### src/rtl/axi_master_bridge.sv
// AXI4 initiator: turns one core-side burst request into a single AXI read or
// write burst on a 32-bit bus, with streaming beat interfaces on the core side.
//
// state  | meaning
// -------+------------------------------------------------------------
// IDLE   | ready for a core request; address/len/err latched on accept
// AR     | read address offered, waiting for ARREADY_M
// R      | read beats pass through to the core, beats counted
// AW     | write address offered, waiting for AWREADY_M
// W      | write beats pass through from the core, WLAST on beat len
// B      | waiting for the write response
// DONE   | one-cycle completion pulse with accumulated error
module axi_master_bridge #(
   parameter int ID_BITS   = 4,
   parameter int MASTER_ID = 0
) (
   input  logic               ACLK,
   input  logic               ARESET,
   input  logic               req_valid,
   output logic               req_ready,
   input  logic               req_write,
   input  logic [31:0]        req_addr,
   input  logic [3:0]         req_len,
   input  logic               wd_valid,
   output logic               wd_ready,
   input  logic [31:0]        wd_data,
   input  logic [3:0]         wd_strb,
   output logic               rd_valid,
   input  logic               rd_ready,
   output logic [31:0]        rd_data,
   output logic               rd_last,
   output logic               resp_valid,
   output logic               resp_err,
   output logic [ID_BITS-1:0] AWID_M,
   output logic [31:0]        AWADDR_M,
   output logic [3:0]         AWLEN_M,
   output logic [2:0]         AWSIZE_M,
   output logic [1:0]         AWBURST_M,
   output logic               AWVALID_M,
   input  logic               AWREADY_M,
   output logic [31:0]        WDATA_M,
   output logic [3:0]         WSTRB_M,
   output logic               WLAST_M,
   output logic               WVALID_M,
   input  logic               WREADY_M,
   input  logic [ID_BITS-1:0] BID_M,
   input  logic [1:0]         BRESP_M,
   input  logic               BVALID_M,
   output logic               BREADY_M,
   output logic [ID_BITS-1:0] ARID_M,
   output logic [31:0]        ARADDR_M,
   output logic [3:0]         ARLEN_M,
   output logic [2:0]         ARSIZE_M,
   output logic [1:0]         ARBURST_M,
   output logic               ARVALID_M,
   input  logic               ARREADY_M,
   input  logic [ID_BITS-1:0] RID_M,
   input  logic [31:0]        RDATA_M,
   input  logic [1:0]         RRESP_M,
   input  logic               RLAST_M,
   input  logic               RVALID_M,
   output logic               RREADY_M
);

   localparam logic [ID_BITS-1:0] MID = ID_BITS'(MASTER_ID);

   typedef enum logic [2:0] {
      S_IDLE, S_AR, S_R, S_AW, S_W, S_B, S_DONE
   } state_t;

   state_t      state_q;
   logic [31:0] addr_q;
   logic [3:0]  len_q;
   logic [3:0]  beat_cnt_q;
   logic        err_q;

   logic last_beat;
   logic w_hs;
   logic r_hs;

   assign last_beat = (beat_cnt_q == len_q);
   assign w_hs      = (state_q == S_W) && wd_valid && WREADY_M;
   assign r_hs      = (state_q == S_R) && RVALID_M && rd_ready;

   always_ff @(posedge ACLK) begin
      if (ARESET) begin
         state_q    <= S_IDLE;
         addr_q     <= '0;
         len_q      <= '0;
         beat_cnt_q <= '0;
         err_q      <= 1'b0;
      end else begin
         case (state_q)
            S_IDLE: if (req_valid) begin
               addr_q     <= req_addr & 32'hFFFF_FFFC;
               len_q      <= req_len;
               beat_cnt_q <= '0;
               err_q      <= 1'b0;
               state_q    <= req_write ? S_AW : S_AR;
            end
            S_AW: if (AWREADY_M) state_q <= S_W;
            S_W: if (w_hs) begin
               beat_cnt_q <= beat_cnt_q + 4'd1;
               if (last_beat) state_q <= S_B;
            end
            S_B: if (BVALID_M) begin
               err_q   <= err_q | (BRESP_M != 2'b00) | (BID_M != MID);
               state_q <= S_DONE;
            end
            S_AR: if (ARREADY_M) state_q <= S_R;
            // The beat count, not RLAST_M, ends the burst; a misplaced RLAST_M only flags an error.
            S_R: if (r_hs) begin
               beat_cnt_q <= beat_cnt_q + 4'd1;
               err_q      <= err_q | (RRESP_M != 2'b00) | (RID_M != MID) | (RLAST_M != last_beat);
               if (last_beat) state_q <= S_DONE;
            end
            S_DONE:  state_q <= S_IDLE;
            default: state_q <= S_IDLE;
         endcase
      end
   end

   assign req_ready  = (state_q == S_IDLE);
   assign resp_valid = (state_q == S_DONE);
   assign resp_err   = (state_q == S_DONE) && err_q;

   assign AWID_M    = MID;
   assign AWADDR_M  = addr_q;
   assign AWLEN_M   = len_q;
   assign AWSIZE_M  = 3'b010;
   assign AWBURST_M = 2'b01;
   assign AWVALID_M = (state_q == S_AW);

   assign WDATA_M  = wd_data;
   assign WSTRB_M  = wd_strb;
   assign WLAST_M  = (state_q == S_W) && last_beat;
   assign WVALID_M = (state_q == S_W) && wd_valid;
   assign wd_ready = (state_q == S_W) && WREADY_M;
   assign BREADY_M = (state_q == S_B);

   assign ARID_M    = MID;
   assign ARADDR_M  = addr_q;
   assign ARLEN_M   = len_q;
   assign ARSIZE_M  = 3'b010;
   assign ARBURST_M = 2'b01;
   assign ARVALID_M = (state_q == S_AR);

   assign RREADY_M = (state_q == S_R) && rd_ready;
   assign rd_valid = (state_q == S_R) && RVALID_M;
   assign rd_data  = RDATA_M;
   assign rd_last  = (state_q == S_R) && RLAST_M;

endmodule

### config.mk
export PLATFORM = ihp-sg13g2
export DESIGN_NAME = axi_master_bridge
export DESIGN_NICKNAME = d
export VERILOG_FILES = /design/src/rtl/axi_master_bridge.sv
export SDC_FILE = /design/constraint.sdc
export NUM_CORES = 1
export LEC_CHECK = 0
export ABC_AREA = 1
export BUFFER_PORTS_ARGS = -buffer_cell sg13g2_buf_2
export CAP_MARGIN = 20
export CORE_MARGIN = 20
export CORE_UTILIZATION = 40
export CTS_BUF_LIST = sg13g2_buf_2
export DETAILED_ROUTE_END_ITERATION = 8
export MAX_ROUTING_LAYER = Metal4
export PLACE_DENSITY_LB_ADDON = 0.05
export SETUP_SLACK_MARGIN = 0.3
export SLEW_MARGIN = 20
export SYNTH_ARGS = -nofsm -noshare
export SYNTH_HDL_FRONTEND = slang
export SYNTH_SLANG_ARGS = --single-unit
### constraint.sdc
create_clock -name ACLK -period 1.4 [get_ports ACLK]
set_clock_uncertainty 0.05 [all_clocks]
set_input_delay 0.21 -clock ACLK [delete_from_list [all_inputs] [get_ports ACLK]]
set_output_delay 0.21 -clock ACLK [all_outputs]
set_load 0.01 [all_outputs]
### ihp-sg13g2_excerpts/config.mk
# From ihp-sg13g2/config.mk (excerpt)
# A value set with ?= is a default, which the design's own settings replace.
export DONT_USE_CELLS += \
sg13g2_lgcp_1 \
sg13g2_sighold \
sg13g2_slgcp_1 \
sg13g2_dfrbp_2
export IO_PLACER_V ?= Metal2
export IO_PLACER_H ?= Metal3
export MIN_ROUTING_LAYER    ?= Metal2
export MAX_ROUTING_LAYER    ?= Metal5
### ihp-sg13g2_excerpts/tech.lef
# From ihp-sg13g2/lef/sg13g2_tech.lef (excerpt)
LAYER Metal1
  TYPE ROUTING ;
  DIRECTION HORIZONTAL ;
  PITCH 0.42 ;
  WIDTH 0.16 ;
END Metal1
LAYER Metal2
  TYPE ROUTING ;
  DIRECTION VERTICAL ;
  PITCH 0.48 ;
  WIDTH 0.20 ;
END Metal2
LAYER Metal3
  TYPE ROUTING ;
  DIRECTION HORIZONTAL ;
  PITCH 0.42 ;
  WIDTH 0.20 ;
END Metal3
LAYER Metal4
  TYPE ROUTING ;
  DIRECTION VERTICAL ;
  PITCH 0.48 ;
  WIDTH 0.20 ;
END Metal4
LAYER Metal5
  TYPE ROUTING ;
  DIRECTION HORIZONTAL ;
  PITCH 0.42 ;
  WIDTH 0.20 ;
END Metal5
# From ihp-sg13g2/lef/sg13g2_stdcell.lef (excerpt)
SITE CoreSite
  CLASS CORE ;
  SIZE 0.48 BY 3.78 ;
END CoreSite
### ihp-sg13g2_excerpts/setRC.tcl
# From ihp-sg13g2/setRC.tcl (excerpt)
# Resistance in kohm and capacitance in pF, per um of wire. Final timing uses extracted values instead.
set_layer_rc -layer Metal2 -resistance 2.53519E-03 -capacitance 1.69121E-04
set_layer_rc -layer Metal3 -resistance 1.54329E-03 -capacitance 1.82832E-04
set_layer_rc -layer Metal4 -resistance 6.31424E-04 -capacitance 1.66454E-04
set_layer_rc -layer Metal5 -resistance 6.84051E-04 -capacitance 8.57431E-05
set_wire_rc -signal -resistance 2.07259E-03 -capacitance 1.73072E-04
set_wire_rc -clock -resistance 2.48603E-03 -capacitance 1.44812E-04
### ihp-sg13g2_excerpts/cells.lib
/* Parts of the Liberty data used for synthesis and timing (excerpt, values as in the source). It
   holds, for a selection of cell families, the type with the most instances after synthesis (run
   1). Some cells of the worst setup path after layout (run 1) are included. Delay tables are given
   for some arcs of that path, cut to the rows and columns near its slews and loads. Everything else
   is left out. */
/* ihp-sg13g2/lib/sg13g2_stdcell_typ_1p20V_25C.lib */
library (sg13g2_stdcell_typ_1p20V_25C) {
  delay_model : table_lookup;
  capacitive_load_unit (1,pf);
  leakage_power_unit : "1pW";
  time_unit : "1ns";
  voltage_unit : "1V";
  input_threshold_pct_fall : 50;
  input_threshold_pct_rise : 50;
  nom_temperature : 25;
  nom_voltage : 1.2;
  output_threshold_pct_fall : 50;
  output_threshold_pct_rise : 50;
  slew_lower_threshold_pct_fall : 20;
  slew_lower_threshold_pct_rise : 20;
  slew_upper_threshold_pct_fall : 80;
  slew_upper_threshold_pct_rise : 80;
  operating_conditions (sg13g2_stdcell_typ_1p20V_25C) {
    process : 1;
    temperature : 25;
    voltage : 1.2;
  }
  lu_table_template (TIMING_DELAY_7x7ds1) {
    variable_1 : input_net_transition;
    variable_2 : total_output_net_capacitance;
  }
  cell (sg13g2_buf_1) {
    area : 7.2576;
    cell_leakage_power : 110.317;
    pin (X) {
      direction : "output";
      function : "A";
      timing () {
        related_pin : "A";
        timing_sense : positive_unate;
        timing_type : combinational;
        cell_rise (TIMING_DELAY_7x7ds1) {
          index_1 ("0.0186, 0.0966, 0.174");
          index_2 ("0.001, 0.0234");
          values ( \
            "0.0497009, 0.115315", \
            "0.0829743, 0.149228", \
            "0.103788, 0.170779" \
          );
        }
      }
    }
    pin (A) {
      direction : "input";
      capacitance : 0.00226339;
      rise_capacitance : 0.00229273;
      fall_capacitance : 0.00223405;
    }
  }
  cell (sg13g2_dfrbpq_1) {
    area : 48.9888;
    cell_leakage_power : 510.516;
    pin (Q) {
      direction : "output";
      function : "IQ";
    }
    pin (CLK) {
      direction : "input";
      capacitance : 0.00276968;
      rise_capacitance : 0.00296935;
      fall_capacitance : 0.00253673;
    }
    pin (D) {
      direction : "input";
      capacitance : 0.00141962;
      rise_capacitance : 0.00140953;
      fall_capacitance : 0.00142972;
    }
    pin (RESET_B) {
      direction : "input";
      capacitance : 0.00508666;
      rise_capacitance : 0.00509659;
      fall_capacitance : 0.00507838;
    }
    ff (IQ,IQN) {
      clear : "RESET_B'";
      clocked_on : "CLK";
      next_state : "D";
    }
  }
  cell (sg13g2_dfrbpq_2) {
    area : 50.8032;
    pin (Q) {
      direction : "output";
      function : "IQ";
      timing () {
        related_pin : "CLK";
        timing_sense : non_unate;
        timing_type : rising_edge;
        cell_rise (TIMING_DELAY_7x7ds1) {
          index_1 ("0.0186, 0.0966");
          index_2 ("0.001, 0.0468");
          values ( \
            "0.167479, 0.239245", \
            "0.205028, 0.276785" \
          );
        }
      }
    }
    pin (CLK) {
      direction : "input";
      capacitance : 0.00277906;
      rise_capacitance : 0.00297907;
      fall_capacitance : 0.00254571;
    }
    pin (D) {
      direction : "input";
      capacitance : 0.00142328;
      rise_capacitance : 0.00141333;
      fall_capacitance : 0.00143324;
    }
    pin (RESET_B) {
      direction : "input";
      capacitance : 0.00513072;
      rise_capacitance : 0.00514108;
      fall_capacitance : 0.00512209;
    }
    ff (IQ,IQN) {
      clear : "RESET_B'";
      clocked_on : "CLK";
      next_state : "D";
    }
  }
  cell (sg13g2_inv_1) {
    area : 5.4432;
    cell_leakage_power : 63.0032;
    pin (Y) {
      direction : "output";
      function : "!(A)";
    }
    pin (A) {
      direction : "input";
      capacitance : 0.00286745;
      rise_capacitance : 0.0029192;
      fall_capacitance : 0.00281571;
    }
  }
  cell (sg13g2_inv_4) {
    area : 10.8864;
    pin (Y) {
      direction : "output";
      function : "!(A)";
      timing () {
        related_pin : "A";
        timing_sense : negative_unate;
        timing_type : combinational;
        cell_fall (TIMING_DELAY_7x7ds1) {
          index_1 ("0.0186, 0.0966");
          index_2 ("0.001, 0.0936");
          values ( \
            "0.0162646, 0.0721143", \
            "0.0319803, 0.117677" \
          );
        }
      }
    }
    pin (A) {
      direction : "input";
      capacitance : 0.0112211;
      rise_capacitance : 0.0114223;
      fall_capacitance : 0.0110198;
    }
  }
  cell (sg13g2_nand3_1) {
    area : 9.072;
    pin (Y) {
      direction : "output";
      function : "!(A*B*C)";
      timing () {
        related_pin : "C";
        timing_sense : negative_unate;
        timing_type : combinational;
        cell_rise (TIMING_DELAY_7x7ds1) {
          index_1 ("0.0186, 0.0966");
          index_2 ("0.001, 0.0234");
          values ( \
            "0.0313866, 0.0958941", \
            "0.0617536, 0.139592" \
          );
        }
      }
    }
    pin (A) {
      direction : "input";
      capacitance : 0.00287977;
      rise_capacitance : 0.00291574;
      fall_capacitance : 0.0028438;
    }
    pin (B) {
      direction : "input";
      capacitance : 0.00300949;
      rise_capacitance : 0.00311491;
      fall_capacitance : 0.00290407;
    }
    pin (C) {
      direction : "input";
      capacitance : 0.00297917;
      rise_capacitance : 0.00310025;
      fall_capacitance : 0.00285809;
    }
  }
  cell (sg13g2_nor2_1) {
    area : 7.2576;
    pin (Y) {
      direction : "output";
      function : "!(A+B)";
      timing () {
        related_pin : "B";
        timing_sense : negative_unate;
        timing_type : combinational;
        cell_fall (TIMING_DELAY_7x7ds1) {
          index_1 ("0.0186, 0.0966");
          index_2 ("0.001, 0.0234");
          values ( \
            "0.0219387, 0.0737406", \
            "0.0431965, 0.119781" \
          );
        }
      }
    }
    pin (A) {
      direction : "input";
      capacitance : 0.00304068;
      rise_capacitance : 0.00301218;
      fall_capacitance : 0.00306918;
    }
    pin (B) {
      direction : "input";
      capacitance : 0.00291906;
      rise_capacitance : 0.00299277;
      fall_capacitance : 0.00284534;
    }
  }
}
# Cells and area after synthesis (run 1), for the excerpt's cell types
# cell_type n area_um2
set synth_cell_usage {}
lappend synth_cell_usage {buf_1 126 914.5}
lappend synth_cell_usage {inv_1 47 255.8}
lappend synth_cell_usage {dfrbpq_1 42 2057.5}
lappend synth_cell_usage {nor2_1 20 145.2}
lappend synth_cell_usage {nand3_1 7 63.5}
lappend synth_cell_usage {{types not in the excerpt (23)} 150 1667.4}
lappend synth_cell_usage {total 392 5103.9}

# Slew, load and delay along the final worst setup path (run 1)
# With extracted wires. A load is pins plus wire; the timer also models wire resistance, so a delay can differ from the table's value at that load.
dict set report layout_path_start {
  path_kind {register -> register}
  launch_clk_at_ns 0.2582
}
# cell_type pins edge_in_out wire_delay_in_ns in_slew_ns load_pF arc_delay_ns out_arrival_ns
set layout_path_arcs {}
lappend layout_path_arcs {dfrbpq_2 CLK->Q rise->rise 0.0000 0.0635 0.0240 0.2250 0.4832}
lappend layout_path_arcs {inv_4 A->Y rise->fall 0.0003 0.0605 0.0240 0.0424 0.5260}
lappend layout_path_arcs {nor3_2 C->Y fall->rise 0.0002 0.0305 0.0201 0.1367 0.6629}
lappend layout_path_arcs {inv_2 A->Y rise->fall 0.0003 0.1570 0.0221 0.0881 0.7512}
lappend layout_path_arcs {nor2_2 B->Y fall->rise 0.0003 0.0653 0.0068 0.0632 0.8148}
lappend layout_path_arcs {buf_1 A->X rise->rise 0.0000 0.0526 0.0027 0.0691 0.8839}
lappend layout_path_arcs {buf_1 A->X rise->rise 0.0000 0.0224 0.0057 0.0652 0.9491}
lappend layout_path_arcs {buf_2 A->X rise->rise 0.0000 0.0326 0.0091 0.0751 1.0243}
lappend layout_path_arcs {buf_1 A->X rise->rise 0.0001 0.0302 0.0079 0.0747 1.0992}
lappend layout_path_arcs {nand2_1 B->Y rise->fall 0.0001 0.0410 0.0040 0.0550 1.1542}
lappend layout_path_arcs {nand3_1 C->Y fall->rise 0.0000 0.0391 0.0055 0.0529 1.2072}
lappend layout_path_arcs {nor2_1 B->Y rise->fall 0.0000 0.0446 0.0034 0.0355 1.2428}
lappend layout_path_arcs {nor2_1 B->Y fall->rise 0.0000 0.0293 0.0020 0.0447 1.2875}
dict set report layout_path_end {
  t_arrival_ns 1.2875
  t_required_ns 1.5010
  setup_slack_ns 0.2135
}

==> impl_metrics.yaml, run 1 <==
grt:
  grt-ovfl-total: 0
  grt_first_pass_wirelength_um: 17300
  grt_pass1_vias: 2649
  antenna_found_initial: 0
  grt_max_degree: 9
  grt_usage_pct: 9.28
clocking:
  cts_buffer_depth: 2
  cts_buffers: 9
  cts_tree: "done"
  path_clk_slew_ns: 0.07
  cts.root.buffer_cell: "buf_2"
  clock_latency_ns: 0.26
  cts_max_level: 3
  cts.sinks: 42
finish:
  fin_util_pct: 55.0
  insertedDiodeCount: 0
  num-fill-cells: 752
  drive_above_1_share_pct: 45.7
  multi_input_area_mm2: 0.00171
  nNetsFinal: 662
  seq_area_mm2: 0.00208
  area_growth_pct: 33.3
detailed_routing:
  drt_wl_total_um: 12300
  metal3_length_um: 5710
  post_drt_via_cell_ratio: 4.58
  metal2_length_um: 6380
  via_count: 2463
  drtAntennaViolNets: 0
  wl_per_cell_um: 22.8
  drt_pass1_iterations: 4
  drt_iter0_markers: 46
  top_layer: "Metal4"
  wl_metal4_um: 173
  drcViolationCount: 0
placed_design:
  globalplace.congestion: 0.724
  portBuffers: 137
  hpwl_um: 9690
synthesis:
  syn_area_per_cell_um2: 13.0
  synth_area_leaders: "dfrbpq_1 40%, buf_1 18%, a21oi_2 8.0%"
  synth_top_area_share_pct: 40.3
  synth_cells: 392
  ys.flop_type: "dfrbpq_1"
  synth.distinct_cells: 28
  synth_common_cells: "126 x buf_1, 47 x inv_1, 42 x dfrbpq_1, 37 x o21ai_1, 28 x a21oi_2"
  synth_most_common_cell: "buf_1"
  synth_area_mm2: 0.00510
  synth.yosys.seq_area_share_pct: 40.3
  synth_warnings: 1
  synth_area_leader_cell: "dfrbpq_1"
  synth.ff_latch_count: 42
timing:
  final.setup.tns_ns: 0
  setup_violations: 0
  max_slew_margin_pct: 92.2
  tightest_slew_ns: 0.196
  fmax_mhz: 843
  post-route-period-util_pct: 84.7
  period_minus_slack_ns: 1.19
  timing.final.hold_violations: 0
  drv_fanout: 0
  rsz0062_at_grt: "true"
  slew_violations: 0
floorplanning:
  taps: 0
  die_y_um: 153
  die_area_mm2: 0.0234
  initial_core_util_pct: 41.3
  num_rows: 29
  core_region_area_mm2: 0.0124
  dieWidth_um: 153
  io_pins: 298
critical_path:
  worst-r2r-setup-slack_ns: 0.21
  critical_path_class: "reg2reg"
  end_kind: "register"
  timing.rr.end: "err_q$_SDFFE_PP0P_"
  cp_data_required_time_ns: 1.50
  path_max_fanout: 5
  critPathMaxStageDelay_ns: 0.22
  reg2reg_depth: 12
  r2r_start: "state_q[1]$_SDFFE_PP0P_"
  cp_cell_sequence: "inv_4 -> nor3_2 -> inv_2 -> nor2_2 -> buf_1 -> buf_1 -> buf_2 -> buf_1 -> nand2_1 -> nand3_1 -> nor2_1 -> nor2_1"
  cp_slowest_cell: "dfrbpq_2"
  critPathTopFamily: "buffers and inverters"
  path_buf_inv: 6
  startpoint_type: "register"
  arrival_ns: 1.29
  crit_top_cell: "buf_1"
hold_path:
  hold_path_class: "in2reg"
  holdPathStages: 3
  min_to: "ARLEN_M[2]$_SDFFE_PP0P_"
  hp-start: "req_len[2]"
flow_run:
  drv_cap: 0
power:
  max-vdd-ir-drop_mv: 9.09
  p_leak_nw: 385
  powerDensity_mw_per_mm2: 744
outcome:
  status: "finished clean"
where the power goes:
| group | internal [mW] | switching (mW) | total [mW] |
|---|---|---|---|
| Sequential | 2.08 | 0.186 | 2.27 |
| Clock | 0.140 | 0.271 | 0.411 |
| Combinational | 1.24 | 1.14 | 2.38 |
worst min-delay path, delay by kind of cell:
kind	cells	cell delay, ns
buf+inv	2	0.09
compound gates	1	0.05
layer usage:
| metal | up-vias | track usage [%] |
|---|---|---|
| Metal5 | - | - |
| Metal3 | 45 | 11.3 |
| Metal2 | 1061 | 15.4 |
| Metal1 | 1357 | - |
| Metal4 | 0 | 0.507 |
stage by stage:
step | total power, mW | worst slack, ns | cell area, um^2 | cells | hold WS, ns
final | 5.06 | 0.214 | 6810 | 538 | 0.0520
after detailed placement | 3.94 | 0.191 | 5860 | 477 | 0.263
after CTS | 4.59 | 0.233 | 6300 | 523 | 0.0440
after floorplan | 3.51 | 0.362 | 5550 | 454 | 0.244
after global placement | 3.93 | 0.200 | 5860 | 477 | 0.259
after global routing | 5.37 | 0.123 | 6810 | 538 | 0.0246
layout by cell type (no fill, tap or decap), types with 5 or more instances in the layout:
cell	netlist	routed
nor2_1	20	12
tiehi	1	46
nand3_1	7	7
o21ai_1	37	37
a21oi_2	28	30
dfrbpq_1	42	32
buf_1	126	38
tielo	1	18
a21oi_1	9	7
buf_16	2	7
inv_1	47	52
nor3_1	8	5
buf_2	1	160
dfrbpq_2	0	10
buf_8	5	8
nand2_1	27	17
nor2_2	2	10
nor2b_1	8	6
nand2_2	1	11
cell families after synthesis:
logic type	Yosys count	share of synthesized area, %
AND/OR/NAND/NOR	80	12.9
AO/OA/AOI/OAI	76	16.6
buffers and inverters	185	27.9
XOR/XNOR	7	1.99
other	2	0.284
flip-flops	42	40.3
state kept, by name, summed over array words and instances (netlist names):
name	cells
ARADDR_M	30
ARLEN_M	4
beat_cnt_q	4
err_q	1
state_q	3
what timing repair did:
item,CTS,global route
setup buffers,31,15
setup endpoints to repair,52,52
resized for setup,32,53
pin swaps,6,14
gates cloned,0,0
hold endpoints to repair,0,0
hold buffers,0,0
how the worst max path moves through the flow:
stage	start	end	slack, ns	cells after the start
finish	state_q[1]$_SDFFE_PP0P_	err_q$_SDFFE_PP0P_	0.21	12
global route	state_q[1]$_SDFFE_PP0P_	err_q$_SDFFE_PP0P_	0.12	12
CTS	ARLEN_M[2]$_SDFFE_PP0P_	WLAST_M	0.23	6
detailed placement	state_q[0]$_SDFFE_PP0P_	ARADDR_M[9]$_SDFFE_PP0P_	0.19	7
global placement	state_q[0]$_SDFFE_PP0P_	ARADDR_M[9]$_SDFFE_PP0P_	0.20	7
floorplan	state_q[0]$_SDFFE_PP0P_	ARLEN_M[3]$_SDFFE_PP0P_	0.36	6
layout make-up:
type	instances	area share, %
Timing Repair Buffer	204	31.6
Clock buffer	9	1.20
Sequential cell	42	30.5
Clock inverter	6	0.480
Tie cell	64	6.82
Inverter	50	4.21
Multi-Input combinational cell	163	25.2
Note: power is estimated with default switching activity, not from simulation.
==> run 2, diff against run 1 <==
==> constraint.sdc (replaced) <==
create_clock -name ACLK -period 1.1 [get_ports ACLK]
set_clock_uncertainty 0.05 [all_clocks]
set_input_delay 0.165 -clock ACLK [delete_from_list [all_inputs] [get_ports ACLK]]
set_output_delay 0.165 -clock ACLK [all_outputs]
set_load 0.01 [all_outputs]
==> run 2 against run 1 <==
  * Fmax fell by 2.9%
  * Setup slack got worse by 0.33 ns
  * Non-clock buffer count rose by 71
  * Global-route usage rose by 0.75 points
  * The flow now finishes with violations (setup timing)
  * Via count rose by 14%
  * Flip-flop and latch count did not move
  * Core utilization rose by 14 points
  * Count of clock-buffer cells in the layout did not move
  * Design area rose by 26%
  * Cell count rose by 13%
  * Highest routed layer unchanged
==> impl_metrics.yaml, run 2 (same netlist as run 1, synthesis figures left out) <==
outcome:
  status: "complete, but fails checks"
  violations: "setup timing"
grt:
  grt_max_degree: 9
  antenna_found_initial: 0
  grt_usage_pct: 10.0
  grt_first_pass_wirelength_um: 18900
  grt-ovfl-total: 0
  grt_pass1_vias: 2791
clocking:
  clock_latency_ns: 0.26
  cts_buffers: 9
  cts.root.buffer_cell: "buf_2"
  cts_tree: "done"
  cts.sinks: 42
  path_clk_slew_ns: 0.07
  cts_max_level: 3
  cts_buffer_depth: 2
floorplanning:
  die_y_um: 153
  initial_core_util_pct: 41.3
  die_area_mm2: 0.0234
  core_region_area_mm2: 0.0124
  dieWidth_um: 153
  num_rows: 29
  io_pins: 298
  taps: 0
power:
  powerDensity_mw_per_mm2: 924
  total_power_mw: 7.92
  p_leak_nw: 331
  max-vdd-ir-drop_mv: 16.2
timing:
  period_minus_slack_ns: 1.22
  setup_violations: 51
  tightest_slew_ns: 0.267
  drv_fanout: 0
  slew_violations: 0
  post-route-period-util_pct: 111
  fmax_mhz: 819
  max_slew_margin_pct: 89.4
  timing.final.hold_violations: 0
  finalHoldWorstSlack_ns: 0.0230
  rsz0062_at_grt: "true"
  fin_ws_ns: -0.121
detailed_routing:
  drt_wl_total_um: 13800
  drcViolationCount: 0
  wl_per_cell_um: 22.7
  post_drt_via_cell_ratio: 4.62
  via_count: 2816
  drt_iter0_markers: 138
  drtAntennaViolNets: 0
  drt_pass1_iterations: 4
critical_path:
  end_kind: "register"
  cp_data_required_time_ns: 1.21
  critical_path_class: "reg2reg"
  path_depth: 10
  cp_slowest_cell: "dfrbpq_2"
  arrival_ns: 1.33
  startpoint_type: "register"
  path_max_fanout: 4
  path_buf_inv: 2
  critPathTopFamily: "simple AND/OR/NAND/NOR gates"
  cp_cell_sequence: "nor2_2 -> buf_2 -> nand3_1 -> buf_2 -> nand2_2 -> nor2_2 -> nand3_1 -> nand2_1 -> nand2_2 -> nor2_2"
  crit_top_cell: "nor2_2"
  reg2reg_depth: 10
  critPathMaxStageDelay_ns: 0.24
placed_design:
  dp_cells: 478
  hpwl_um: 9650
  globalplace.congestion: 0.716
  portBuffers: 137
  dpl-instance-area_mm2: 0.00604
hold_path:
  hold_path_class: "in2reg"
  holdPathStages: 3
finish:
  final_cells: 609
  area_growth_pct: 68.0
  final_cell_mix: "110 x buf_2, 68 x buf_8, 68 x buf_1"
  final_common_cell: "buf_2"
  num-fill-cells: 602
  drive_above_1_share_pct: 47.5
  nNetsFinal: 733
  largest_reg_flops: 30
  finalInstanceArea_mm2: 0.00857
  insertedDiodeCount: 0
flow_run:
  drv_cap: 0
-- run 2: changes by cell type in the layout (fill, tap and decap cells not counted), sizes merged --
cell,previous run,this run
dlygate4sd3,0,31
buf,213,253
-- run 2: layout make-up --
type	instances	area [um^2]	area share (%)
clock buffers	9	81.6	0.952
clock inverters	6	32.7	0.381
inverters	50	292	3.41
multi-input cells	163	1740	20.3
flip-flops and latches	42	2120	24.8
tie cells	64	464	5.42
repair buffers	275	3840	44.8
-- run 2: final timing paths --
| check | endpoint | slack (ns) | from |
|---|---|---|---|
| setup / recovery | state_q[1]$_SDFFE_PP0P_ | -0.12 | state_q[1]$_SDFFE_PP0P_ |
| setup reg to reg | state_q[1]$_SDFFE_PP0P_ | -0.12 | state_q[1]$_SDFFE_PP0P_ |
| hold / removal | ARADDR_M[19]$_SDFFE_PP0P_ | 0.02 | req_addr[19] |
| hold reg to reg | beat_cnt_q[2]$_SDFFE_PP0P_ | 0.30 | beat_cnt_q[2]$_SDFFE_PP0P_ |
-- run 2: per-layer routing --
metal / global-route usage (%) / vias up / wire length [um]
Metal5: - / - / 0
Metal4: 0.273 / 0 / 327
Metal3: 10.9 / 82 / 5650
Metal2: 18.7 / 1232 / 7850
Metal1: - / 1502 / -
-- run 2: worst register-to-register path: stages (launching register included) --
cell	delay [ns]
dfrbpq_2	0.24
nor2_2	0.07
buf_2	0.09
nand3_1	0.06
buf_2	0.09
nand2_2	0.09
nor2_2	0.08
nand3_1	0.15
nand2_1	0.09
nand2_2	0.05
nor2_2	0.05
-- run 2: per-stage QoR --
| stage | util, % | TNS [ns] | setup slack (ns) |
|---|---|---|---|
| after floorplan | - | 0 | 0.0904 |
| after global placement | 48.9 | -0.0268 | -0.0164 |
| after detailed placement | 48.9 | -0.0241 | -0.0150 |
| after CTS | 58.3 | -0.648 | -0.107 |
| after global routing | 69.3 | -7.19 | -0.245 |
| final | 69.3 | -3.28 | -0.121 |
-- run 2: report_power, final --
group	switching, mW	internal [mW]	total (mW)
Sequential	0.315	2.71	3.02
Combinational	1.69	2.67	4.37
Clock	0.355	0.178	0.534
Total	2.37	5.56	7.92
-- run 2: repair_timing --
action,4_1_cts,5_1_grt
endpoints found under the hold margin,14,17
setup buffers,48,37
gates cloned,0,0
setup endpoints to repair,108,122
hold buffers,14,17
resized for setup,69,78
pin swaps,30,25
==> run 3, diff against run 2 <==
--- a/config.mk
+++ b/config.mk
@@ -10,7 +10,6 @@
 export CAP_MARGIN = 20
 export CORE_MARGIN = 20
 export CORE_UTILIZATION = 40
-export CTS_BUF_LIST = sg13g2_buf_2
 export DETAILED_ROUTE_END_ITERATION = 8
 export MAX_ROUTING_LAYER = Metal4
 export PLACE_DENSITY_LB_ADDON = 0.05
==> run 3 against run 2 <==
  * The run still ends with setup timing unresolved
  * Combinational power fell by 16%
  * Count of clock-buffer cells in the layout did not move
  * Register-to-register slack improved by 0.07 ns
  * Wire length fell by 8.0%
  * Highest routed layer unchanged
  * Setup slack improved by 0.047 ns
  * Cell count fell by 8.4%
  * Non-clock buffer count fell by 51
  * Sequential share of layout area rose by 3.7 points
==> impl_metrics.yaml, run 3 (same netlist as run 1, synthesis figures left out) <==
critical_path:
  critical_path_class: "reg2out"
  reg2reg_depth: 11
  r2r_start: "beat_cnt_q[2]$_SDFFE_PP0P_"
  startpoint_type: "register"
  cp_data_required_time_ns: 0.88
  worst-r2r-setup-slack_ns: -0.05
  arrival_ns: 0.96
  path_max_fanout: 5
  timing.rr.end: "state_q[1]$_SDFFE_PP0P_"
  end_kind: "output pin"
power:
  clkPwrFrac_pct: 9.3
  intPower_mw: 5.02
  max-vdd-ir-drop_mv: 13.2
  p_leak_nw: 366
  p_sw_mw: 2.23
  total_power_mw: 7.25
  sw_frac_of_total_pct: 30.8
  powerDensity_mw_per_mm2: 988
  pwr-share-comb_pct: 50.3
  seq_power_share_pct: 40.4
clocking:
  path_clk_slew_ns: 0.05
  cts_buffer_depth: 2
  cts.sinks: 42
  cts_tree: "done"
  clock_latency_ns: 0.23
  cts_buffers: 9
  cts_hold_buf: 0
  cts_max_level: 3
  cts.root.buffer_cell: "buf_4"
floorplanning:
  core_region_area_mm2: 0.0124
  die_y_um: 153
  die_area_mm2: 0.0234
  num_rows: 29
  taps: 0
  dieWidth_um: 153
  initial_core_util_pct: 41.3
  io_pins: 298
timing:
  fmax_mhz: 852
  rsz0062_at_grt: "true"
  tightest_slew_ns: 0.272
  period_minus_slack_ns: 1.17
  fin_ws_ns: -0.0743
  max_slew_margin_pct: 89.2
  slew_violations: 0
  setup_violations: 38
  drv_fanout: 0
  post-route-period-util_pct: 107
  timing.final.hold_violations: 0
hold_path:
  min_to: "ARADDR_M[2]$_SDFFE_PP0P_"
  hp-start: "req_addr[2]"
  holdPathStages: 3
  hold_path_class: "in2reg"
grt:
  grt_pass1_vias: 2676
  antenna_found_initial: 0
  grt_usage_pct: 9.79
  grt_max_degree: 9
  grt-ovfl-total: 0
  grt_first_pass_wirelength_um: 18300
outcome:
  status: "complete, but fails checks"
  violations: "setup timing"
detailed_routing:
  wl_per_cell_um: 22.8
  drt_pass1_iterations: 4
  post_drt_via_cell_ratio: 4.68
  drcViolationCount: 0
  via_count: 2613
  drt_wl_total_um: 12700
  drt_iter0_markers: 134
  drtAntennaViolNets: 0
finish:
  final_cell_mix: "141 x buf_2, 51 x inv_1, 49 x buf_1"
  nNetsFinal: 682
  final_common_cell: "buf_2"
  insertedDiodeCount: 0
  area_growth_pct: 43.9
  largest_reg_flops: 30
  drive_above_1_share_pct: 48.7
flow_run:
  drv_cap: 0
placed_design:
  portBuffers: 137
  globalplace.congestion: 0.716
  place_ws_ns: -0.0150
  hpwl_um: 9650
-- run 3: worst max-delay path: stages (launching register included) --
cell and delay (ns):
dfrbpq_2 0.22, nor2_2 0.09, buf_1 0.10, nand2_2 0.07
buf_8 0.09, nor2b_1 0.06, buf_2 0.10
-- run 3: power by group through the flow --
stage	Sequential (mW)	Combinational, mW	Clock (mW)
final	2.93	3.65	0.678
after global routing	2.97	3.92	0.770
after CTS	2.92	3.11	0.721
after detailed placement	2.95	2.31	0
after global placement	2.94	2.29	0
after floorplan	2.95	1.57	0
-- run 3: through the flow --
step                      setup TNS (ns)  hold slack (ns)  area, um^2  util (%)  std cells
after floorplan                        0            0.214        5590         -        454
after global placement           -0.0268            0.267        6040      48.9        478
after detailed placement         -0.0241            0.279        6040      48.9        478
after CTS                         -0.158           0.0295        6870      55.6        528
after global routing               -4.32           0.0254        7340      59.4        558
final                             -0.688           0.0457        7340      59.4        558
-- run 3: worst max path at each step --
stage	end	slack, ns	from	cells past startpoint
after global routing	state_q[1]$_SDFFE_PP0P_	-0.14	beat_cnt_q[2]$_SDFFE_PP0P_	11
after detailed placement	ARADDR_M[30]$_SDFFE_PP0P_	-0.01	state_q[0]$_SDFFE_PP0P_	7
after CTS	WLAST_M	-0.06	ARLEN_M[2]$_SDFFE_PP0P_	7
after global placement	ARADDR_M[30]$_SDFFE_PP0P_	-0.02	state_q[0]$_SDFFE_PP0P_	7
after floorplan	ARADDR_M[10]$_SDFFE_PP0P_	0.09	state_q[0]$_SDFFE_PP0P_	6
final	WVALID_M	-0.07	state_q[0]$_SDFFE_PP0P_	6
-- run 3: what timing repair did --
action                     CTS  global route
setup endpoints to repair   54            79
pin swaps                   23            20
gates resized for setup     49            40
setup buffers               35            30
-- run 3: cell type report --
class / instances / area (um^2)
clock inverters: 6 / 32.7
clock buffers: 9 / 131
fillers: 717 / 5020
inverters: 50 / 288
repair buffers: 224 / 2590
multi-input cells: 163 / 1750
flip-flops and latches: 42 / 2090
tie cells: 64 / 464
-- run 3: layer usage --
metal	routed length, um	part of all wire [%]	up-vias	track usage (%)
Metal1	-	-	1406	-
Metal2	6840	54	1126	18.0
Metal3	5400	42	81	10.7
Metal4	483	3.8	0	0.429
Metal5	0	0	-	-
